$ cat config.mk
export PLATFORM = asap7
export DESIGN_NAME = seq_flasher
export DESIGN_NICKNAME = d
export VERILOG_FILES = /design/src/rtl/simon_pkg.sv /design/src/rtl/seq_flasher_colour_decode.sv /design/src/rtl/seq_flasher.sv
export SDC_FILE = /design/constraint.sdc
export NUM_CORES = 1
export LEC_CHECK = 0
export ABC_AREA = 1
export BUFFER_PORTS_ARGS = -buffer_cell BUFx2_ASAP7_75t_R
export CELL_PAD_IN_SITES_DETAIL_PLACEMENT = 1
export CELL_PAD_IN_SITES_GLOBAL_PLACEMENT = 1
export CORE_UTILIZATION = 40
export CORNER = TC
export DETAILED_ROUTE_END_ITERATION = 6
export GPL_ROUTABILITY_DRIVEN = 0
export PLACE_DENSITY_LB_ADDON = 0.1
export SYNTH_ARGS = -nofsm -noshare
export SYNTH_HDL_FRONTEND = slang
export SYNTH_SLANG_ARGS = --single-unit
$ cat constraint.sdc
# times in ps, capacitances in fF
create_clock -name clk -period 631 [get_ports clk]
set_input_delay 94.65 -clock clk [delete_from_list [all_inputs] [get_ports clk]]
set_output_delay 94.65 -clock clk [all_outputs]
set_load 10 [all_outputs]
$ cat src/rtl/simon_pkg.sv
// Shared types and defaults for the Simon playback blocks.
package simon_pkg;

   localparam int unsigned NUM_COLOURS_D = 4;
   localparam int unsigned MAX_ROUNDS_D  = 33;

   typedef logic [$clog2(NUM_COLOURS_D)-1:0] colour_t;

   typedef enum logic [2:0] {
      IDLE,
      LOAD,
      ON,
      GAP,
      DONE
   } flash_state_t;

endpackage

$ cat src/rtl/seq_flasher_colour_decode.sv
// colour_decode: colour code to one-hot lamp vector; codes >= NUM_COLOURS give all-zero.
module colour_decode #(
   parameter int unsigned NUM_COLOURS = 4,
   parameter int unsigned COL_W       = $clog2(NUM_COLOURS)
) (
   input  logic [COL_W-1:0]       code,
   output logic [NUM_COLOURS-1:0] onehot
);

   // One lamp per legal code; no match leaves the vector dark.
   always_comb begin
      onehot = '0;
      for (int unsigned i = 0; i < NUM_COLOURS; i++) begin
         if (code == COL_W'(i)) onehot[i] = 1'b1;
      end
   end

endmodule

$ cat src/rtl/seq_flasher.sv
// seq_flasher: plays back the stored Simon sequence on the lamps with
// cycle-timed on/off windows and pulses done on completion.
// Optional build macro SEQ_FLASH_SPEEDUP_EN shortens the on-time as rounds grow.
module seq_flasher
   import simon_pkg::*;
#(
   parameter int unsigned NUM_COLOURS   = NUM_COLOURS_D,
   parameter int unsigned COL_W         = $clog2(NUM_COLOURS),
   parameter int unsigned MAX_ROUNDS    = MAX_ROUNDS_D,
   parameter int unsigned IDX_W         = $clog2(MAX_ROUNDS + 1),
   parameter int unsigned ON_CYCLES     = 4,
   parameter int unsigned OFF_CYCLES    = 2,
   parameter int          SPEED_STEP    = 0,
   parameter int          MIN_ON_CYCLES = 1
) (
   input  logic                        clk,
   input  logic                        reset_n,
   input  logic                        start,
   input  logic                        abort,
   input  logic [IDX_W-1:0]            round_len,
   input  logic [MAX_ROUNDS*COL_W-1:0] segment,
   input  logic [NUM_COLOURS-1:0]      player_input,
   output logic [NUM_COLOURS-1:0]      disp_o,
   output logic                        busy,
   output logic                        done,
   output logic [IDX_W-1:0]            play_idx
);

   if (NUM_COLOURS < 2 || ON_CYCLES < 1 || OFF_CYCLES < 1 || MIN_ON_CYCLES < 1 ||
       SPEED_STEP < 0 || MAX_ROUNDS < 1) begin : g_param_check
      $error("seq_flasher: illegal parameter set");
   end

   flash_state_t     state_q, state_d;
   logic [IDX_W-1:0] idx_d;
   logic [31:0]      timer_q, timer_d;
   logic [COL_W-1:0] colour_q, colour_d;
   logic [IDX_W-1:0] len_q, len_d;
   logic [IDX_W:0]   nxt_idx;
   logic [IDX_W:0]   rd_idx;
   logic [COL_W-1:0] rd_code;
   logic [NUM_COLOURS-1:0] lamp;
   logic [31:0]      on_len_load;
   logic [31:0]      on_len_run;

`ifdef SEQ_FLASH_SPEEDUP_EN
   localparam logic [63:0] HEADROOM = (ON_CYCLES > MIN_ON_CYCLES) ?
                                      64'(ON_CYCLES - MIN_ON_CYCLES) : 64'd0;
   logic [63:0] reduction;
   logic [31:0] on_len_q;

   // Saturating on-time for this round; reduction is wide so it can never wrap.
   always_comb begin
      reduction = 64'(len_q) * 64'(SPEED_STEP);
      if (reduction >= HEADROOM) on_len_load = 32'(MIN_ON_CYCLES);
      else                       on_len_load = 32'(ON_CYCLES) - reduction[31:0];
   end

   // Latch the on-time once in LOAD so it stays fixed for the whole playback.
   always_ff @(posedge clk or negedge reset_n) begin
      if (!reset_n)              on_len_q <= 32'(ON_CYCLES);
      else if (state_q == LOAD)  on_len_q <= on_len_load;
   end

   assign on_len_run = on_len_q;
`else
   assign on_len_load = 32'(ON_CYCLES);
   assign on_len_run  = 32'(ON_CYCLES);
`endif

   assign nxt_idx = {1'b0, play_idx} + 1'b1;
   assign rd_idx  = (state_q == LOAD) ? '0 : nxt_idx;

   // Select the code of the element about to be shown.
   always_comb begin
      rd_code = '0;
      for (int unsigned k = 0; k < MAX_ROUNDS; k++) begin
         if (rd_idx == (IDX_W+1)'(k)) rd_code = segment[k*COL_W +: COL_W];
      end
   end

   // State and datapath registers.
   always_ff @(posedge clk or negedge reset_n) begin
      if (!reset_n) begin
         state_q  <= IDLE;
         play_idx <= '0;
         timer_q  <= '0;
         colour_q <= '0;
         len_q    <= '0;
      end else begin
         state_q  <= state_d;
         play_idx <= idx_d;
         timer_q  <= timer_d;
         colour_q <= colour_d;
         len_q    <= len_d;
      end
   end

   // Next-state and datapath updates; abort overrides everything outside IDLE.
   always_comb begin
      state_d  = state_q;
      idx_d    = play_idx;
      timer_d  = timer_q;
      colour_d = colour_q;
      len_d    = len_q;
      if (abort && state_q != IDLE) begin
         state_d = IDLE;
      end else begin
         unique case (state_q)
            IDLE: begin
               if (start) begin
                  state_d = LOAD;
                  len_d   = (round_len > IDX_W'(MAX_ROUNDS)) ? IDX_W'(MAX_ROUNDS) : round_len;
               end
            end
            LOAD: begin
               if (len_q == '0) begin
                  state_d = DONE;
               end else begin
                  state_d  = ON;
                  idx_d    = '0;
                  colour_d = rd_code;
                  timer_d  = on_len_load - 32'd1;
               end
            end
            ON: begin
               if (timer_q == '0) begin
                  state_d = GAP;
                  timer_d = 32'(OFF_CYCLES - 1);
               end else begin
                  timer_d = timer_q - 32'd1;
               end
            end
            GAP: begin
               if (timer_q != '0) begin
                  timer_d = timer_q - 32'd1;
               end else if (nxt_idx < {1'b0, len_q}) begin
                  state_d  = ON;
                  idx_d    = nxt_idx[IDX_W-1:0];
                  colour_d = rd_code;
                  timer_d  = on_len_run - 32'd1;
               end else begin
                  state_d = DONE;
               end
            end
            DONE:    state_d = IDLE;
            default: state_d = IDLE;
         endcase
      end
   end

   colour_decode #(
      .NUM_COLOURS (NUM_COLOURS),
      .COL_W       (COL_W)
   ) u_decode (
      .code   (colour_q),
      .onehot (lamp)
   );

   // Lamp drive: player buttons always pass through; reset blanks everything.
   always_comb begin
      disp_o = '0;
      if (reset_n) disp_o = player_input | ((state_q == ON) ? lamp : '0);
   end

   assign busy = (state_q != IDLE);
   assign done = (state_q == DONE);

endmodule

==> impl_metrics.toml, run 1 <==
[synthesis]
avgSynthCellArea_sq_um = 0.137
ys_warn_count = 1
synth_area_leaders = "DFFASRHQNx1, NAND3x1, OAI21x1"
synth_cells = 457
synthFlopType = "DFFASRHQNx1"
synth-seq-cells = 49
yosysTopAreaCell = "DFFASRHQNx1"
syn_area_sq_um = 62.6
yosysSeqAreaShare_pct = 29.7
synth_async_sr_flop_share_pct = 100
synth_top_cell_area_share_pct = 29.7
synth.distinct_cells = 38

[global_route]
grt_pass1_wl_mm = 2.29
grt_max_degree = 35
first_global_vias = 4538
grt_usage_pct = 8.47
grt_remaining_overflow = 0

[route]
vias = 4762
first_pass_iters = 4
routed_wl_mm = 1.44
drc = 0
wl_per_cell_um = 2.09
drtIter0Drc = 96
ant_nets = 0
vias_per_cell = 6.91

[clocking]
cts_buffers = 5
clock_path_buffers = 2
cts_tree = "built"
cts_hold_buf = 0
clock_latency_ps = 62
cts-root-buf = "BUFx4"
clock_sinks = 49
path_clk_slew_ps = 33
htreeDepth = 2

[sta]
setup_viol = 0
max_slew_margin_pct = 46.6
post-route-min-period_ps = 609
fin_crit_sh_pct = 96.5
slew_violations = 0
worstMarginPinSlew_ps = 171
clock.fmax_mhz = 1640
finalHoldViolCount = 0
clock_skew_ps = 5.47
fin_ws_ps = 22.1

[worst_setup_path]
r2r_slack_ps = 22
end_kind = "flop"
worst_ep_arrival_time_ps = 653
rr_worst_depth = 19
crit_type = "flop to flop"
cp-startpoint = "timer_q[1]"
worstPathRequired_ps = 675
crit_fanout = 30
crit_path_start_kind = "flop"
worst_r2r_endpoint = "timer_q[6]"
r2r_start = "timer_q[1]"
worstSetupEndpoint = "timer_q[6]"

[final_layout]
diodes = 0
area_delta_synth_final_pct = 18.2
drive_gt1_share_pct = 31.7
fin_cells = 689
nets = 676
finish.utilization_pct = 47.8
final_cell_mix = "BUFx2, INVx1, DFFASRHQNx1, TIEHIx1, NAND3x1"
fin_area_sq_um = 74.0
final_common_cell = "BUFx2"

[die]
die_h_um = 14.5
initial_core_util_pct = 40.4
ios = 92
die_x_um = 14.5
rows = 46
core-area_sq_um = 155
die-area_sq_um = 211

[pwr]
p_leak_uw = 0.0556
power_density_nw_per_um2 = 9770
peakVddDrop_mv = 4.18

[placed_design]
port_buffers = 91
dp_slack_ps = 14.0
place_area_sq_um = 72.7
dp_hpwl_mm = 1.13
dp_cells = 676

[min_path]
worstHoldPathType = "input pin to async pin"

[status]
status = "finished, final reports clean"

[job]
drv_cap = 0
-- worst max-delay path, cell delays in order (launching register included) --
cell and delay (ps):
DFFASRHQNx1 80, NAND3x1 36, NOR3x1 25, NAND3x1 24, NOR3x1 24, NAND3x1 25, NOR3x1 25, NAND3x1 25
NOR3x1 25, NAND3x1 25, NOR3x1 25, NAND3x1 26, NOR3x1 26, NAND3x1 25, NOR3x1 26, NAND3x1 26
OA21x2 30, BUFx8 36, NAND3x1 21, OAI21x1 12
-- repair_timing --
action,CTS,global route
setup buffers,0,5
setup endpoints to repair,0,28
resized for setup,0,1
-- routing by layer --
layer / share of wire, % / vias to the layer above / GRT usage [%] / wire length (um)
M1: - / 1828 / - / -
M2: 46 / 2708 / 22.0 / 661
M3: 45 / 181 / 15.4 / 647
M4: 6.0 / 45 / 2.02 / 86
M5: 3.1 / 0 / 1.97 / 45
M6: 0 / 0 / 0 / 0
M7: 0 / - / 0 / 0
-- metrics by stage --
| stage | TNS (ps) | total power (uW) | hold WS (ps) |
|---|---|---|---|
| 2_1_floorplan | 0 | 633 | 61.2 |
| 3_3_place_gp | 0 | 663 | 63.6 |
| 3_5_place_dp | 0 | 668 | 64.0 |
| 4_1_cts | 0 | 720 | 40.2 |
| 5_1_grt | -16.2 | 756 | 40.7 |
| 6_report | 0 | 723 | 41.8 |
-- cells in the mapped netlist, types with 2 or more instances --
library cell	count
AND2x2	18
AND3x1	36
AND4x1	20
AND5x1	6
AO21x1	16
AO221x1	3
AO22x1	6
AO32x1	6
AOI21x1	9
BUFx12f	3
BUFx2	13
BUFx4f	2
DFFASRHQNx1	49
INVx1	63
NAND2x1	4
NAND2x2	3
NAND3x1	45
NOR2x1	23
NOR3x1	12
NOR3x2	3
OA211x2	2
OA21x2	12
OAI21x1	42
OR3x1	10
OR4x1	2
OR5x1	7
XNOR2x2	7
XOR2x2	25
-- kinds of logic (layout without fill, tap and decap cells) --
kind of cell	count (synthesis)	count (layout)	share of synthesized area, %
AOI/OAI and AO/OA	99	99	17.8
xor gates and xnor gates	32	32	8.20
adders and majority gates	1	1	0.210
buffers and inverters	84	176	8.01
DFF	49	49	29.7
other	1	49	0.0699
and+or+nand+nor	191	191	36.0
-- power by group --
part           internal (uW)  switching (uW)
logic                    198             300
clock network           17.4            34.6
registers                124            48.3
total                    339             383
-- cell type report --
| type | count | area, sq um |
|---|---|---|
| inverters | 65 | 2.90 |
| clock inverters | 3 | 0.306 |
| fillers | 1088 | 80.9 |
| multi-input cells | 323 | 39.0 |
| tie cells | 49 | 2.14 |
| repair buffers | 103 | 7.89 |
| clock buffers | 5 | 0.510 |
| well taps | 92 | 2.68 |
| flip-flops and latches | 49 | 18.6 |
-- state kept, by name, indices dropped and copies added (netlist names) --
register / flops
play_idx: 6
state_q: 3
len_q: 6
colour_q: 2
timer_q: 32
-- worst min path at each step --
stage	startpoint	end	slack (ps)	depth (start not counted)
CTS	reset_n	colour_q[1]	40	1
global route	reset_n	colour_q[1]	41	1
detailed placement	timer_q[23]	timer_q[23]	64	1
global placement	timer_q[19]	timer_q[19]	64	1
finish	reset_n	colour_q[1]	42	1
floorplan	timer_q[23]	timer_q[23]	61	1
Power figures use the tool's default switching activity.
==> inputs of run 2 (changes only) <==
--- a/config.mk
+++ b/config.mk
@@ -9,7 +9,7 @@
 export BUFFER_PORTS_ARGS = -buffer_cell BUFx2_ASAP7_75t_R
 export CELL_PAD_IN_SITES_DETAIL_PLACEMENT = 1
 export CELL_PAD_IN_SITES_GLOBAL_PLACEMENT = 1
-export CORE_UTILIZATION = 40
+export CORE_UTILIZATION = 45
 export CORNER = TC
 export DETAILED_ROUTE_END_ITERATION = 6
 export GPL_ROUTABILITY_DRIVEN = 0
==> impl_metrics.toml, run 2 (same netlist as run 1, synthesis figures left out) <==
[status]
status = "finished, final reports clean"

[route]
drc = 0
drtIter0Drc = 102
ant_nets = 0
vias = 4815
first_pass_iters = 3
vias_per_cell = 6.86
routed_wl_mm = 1.51
wl_per_cell_um = 2.15

[global_route]
first_global_vias = 4505
grt_pass1_wl_mm = 2.31
grt_max_degree = 50
grt_usage_pct = 9.34
grt_remaining_overflow = 0

[pwr]
power_frac_seq_pct = 22.1
p_switching_uw = 399
switching_share_pct = 51.1
comb_power_share_pct = 71.0
p_leak_uw = 0.0594
clock_power_share_pct = 7.0
peakVddDrop_mv = 3.15
power_density_nw_per_um2 = 10300
internal_power_uw = 382

[sta]
rsz0062_at_grt = "yes"
setup_viol = 0
holdWs_ps = 48.8
finalSetupTns_ps = 0
fin_crit_sh_pct = 99.1
clock_skew_ps = 5.77
post-route-min-period_ps = 626
slew_violations = 0
clock.fmax_mhz = 1600
worstMarginPinSlew_ps = 163
max_slew_margin_pct = 49.0
finalHoldViolCount = 0

[worst_setup_path]
crit_top_cell = "NAND3x1"
cp-startpoint = "timer_q[0]"
critPathMaxStageDelay_ps = 84
rr_worst_depth = 19
crit_chain = "NAND3x1, NOR3x1, NAND3x1, NOR3x1, NAND3x1, NOR3x1, NAND3x1, NOR3x1, NAND3x1, NOR3x1, NAND3x1, NOR3x1, NAND3x1, NOR3x1, NAND3x1, OA21x2, BUFx16f, AOI21x1, OAI21x1"
crit_slowest_cell = "DFFASRHQNx1"
worst_ep_arrival_time_ps = 667
worstPathRequired_ps = 673
crit_fanout = 8
r2r_start = "timer_q[0]"
crit_path_start_kind = "flop"
end_kind = "flop"
worst_r2r_endpoint = "state_q[0]"
r2r_slack_ps = 5
crit_type = "flop to flop"

[die]
die_x_um = 13.8
die-area_sq_um = 190
initial_core_util_pct = 46.0
ios = 92
rows = 43
die_h_um = 13.8
core-area_sq_um = 136

[min_path]
min_from = "round_len[3]"
worstHoldPathType = "input pin to flop"
hold_depth = 2
min_to = "len_q[3]"

[final_layout]
final_common_cell = "BUFx2"
finish.utilization_pct = 56.0
nets = 695
largest_reg_flops = 32
fin_cells = 702
final_cell_mix = "BUFx2, INVx1, DFFASRHQNx1, TIEHIx1, NAND3x1"
drive_gt1_share_pct = 33.8
largest-register = "timer_q"
diodes = 0
area_delta_synth_final_pct = 21.6
reg.largest.list = "timer_q x32, len_q x6, play_idx x6"

[clocking]
clock_path_buffers = 2
cts_hold_buf = 0
clock_latency_ps = 63
cts_buffers = 5
clock_sinks = 49
cts-root-buf = "BUFx4"
htreeDepth = 2
cts_tree = "built"
path_clk_slew_ps = 32

[placed_design]
dp_cells = 670
dp_hpwl_mm = 1.17
port_buffers = 91

[job]
drv_cap = 0
==> run 2: final cells by class <==
type	count	area, sq um
clock buffer	5	0.510
clock inverter	3	0.525
fill	1038	59.9
inverter	65	2.92
multi-input combinational	323	39.0
sequential	49	18.6
tap	86	2.51
tie	49	2.14
timing repair buffer	122	9.99
==> run 2: worst max-delay path by stage <==
stage | end | slack, ps | cells after the start
after floorplan | timer_q[11] | 59 | 20
after global placement | timer_q[13] | 27 | 19
after detailed placement | state_q[0] | 15 | 19
after CTS | state_q[0] | 11 | 19
after global routing | state_q[0] | -17 | 19
final | state_q[0] | 5 | 19
==> run 2: metrics by stage <==
step | worst slack [ps] | power [uW] | area (sq um)
after floorplan | 58.5 | 633 | 64.7
after global placement | 26.9 | 664 | 72.6
after detailed placement | 15.4 | 673 | 72.6
after CTS | 11.1 | 726 | 73.6
after global routing | -16.9 | 813 | 76.2
final | 5.40 | 781 | 76.2
==> run 2: what timing repair did <==
action | in CTS | in global routing
resized for setup | 0 | 6
endpoints found under the setup margin | 0 | 30
setup buffers | 0 | 22
==> run 2: worst max-delay path, delay by kind of cell (launching register included) <==
family,cells,cell delay (ps)
AND/OR/NAND/NOR,15,414
flip-flops,1,84
AO/OA/AOI/OAI,3,72
buffers and inverters,1,29
==> run 2: power groups by stage <==
stage | registers (uW) | logic, uW | clock network [uW]
detailed placement | 176 | 497 | 0
global route | 176 | 578 | 58.8
global placement | 174 | 489 | 0
CTS | 174 | 497 | 55.6
floorplan | 167 | 465 | 0
finish | 172 | 554 | 54.4
==> run 2: layer usage <==
layer  wire length, um  share of wire (%)  up-vias  track usage, %
M3                 716                 47      232            18.2
M5                  42                2.8        0            1.82
M1                   -                  -     1866               -
M6                   0                  0        0               0
M4                 115                7.6       48            2.78
M7                   0                  0        -               0
M2                 635                 42     2669            22.8
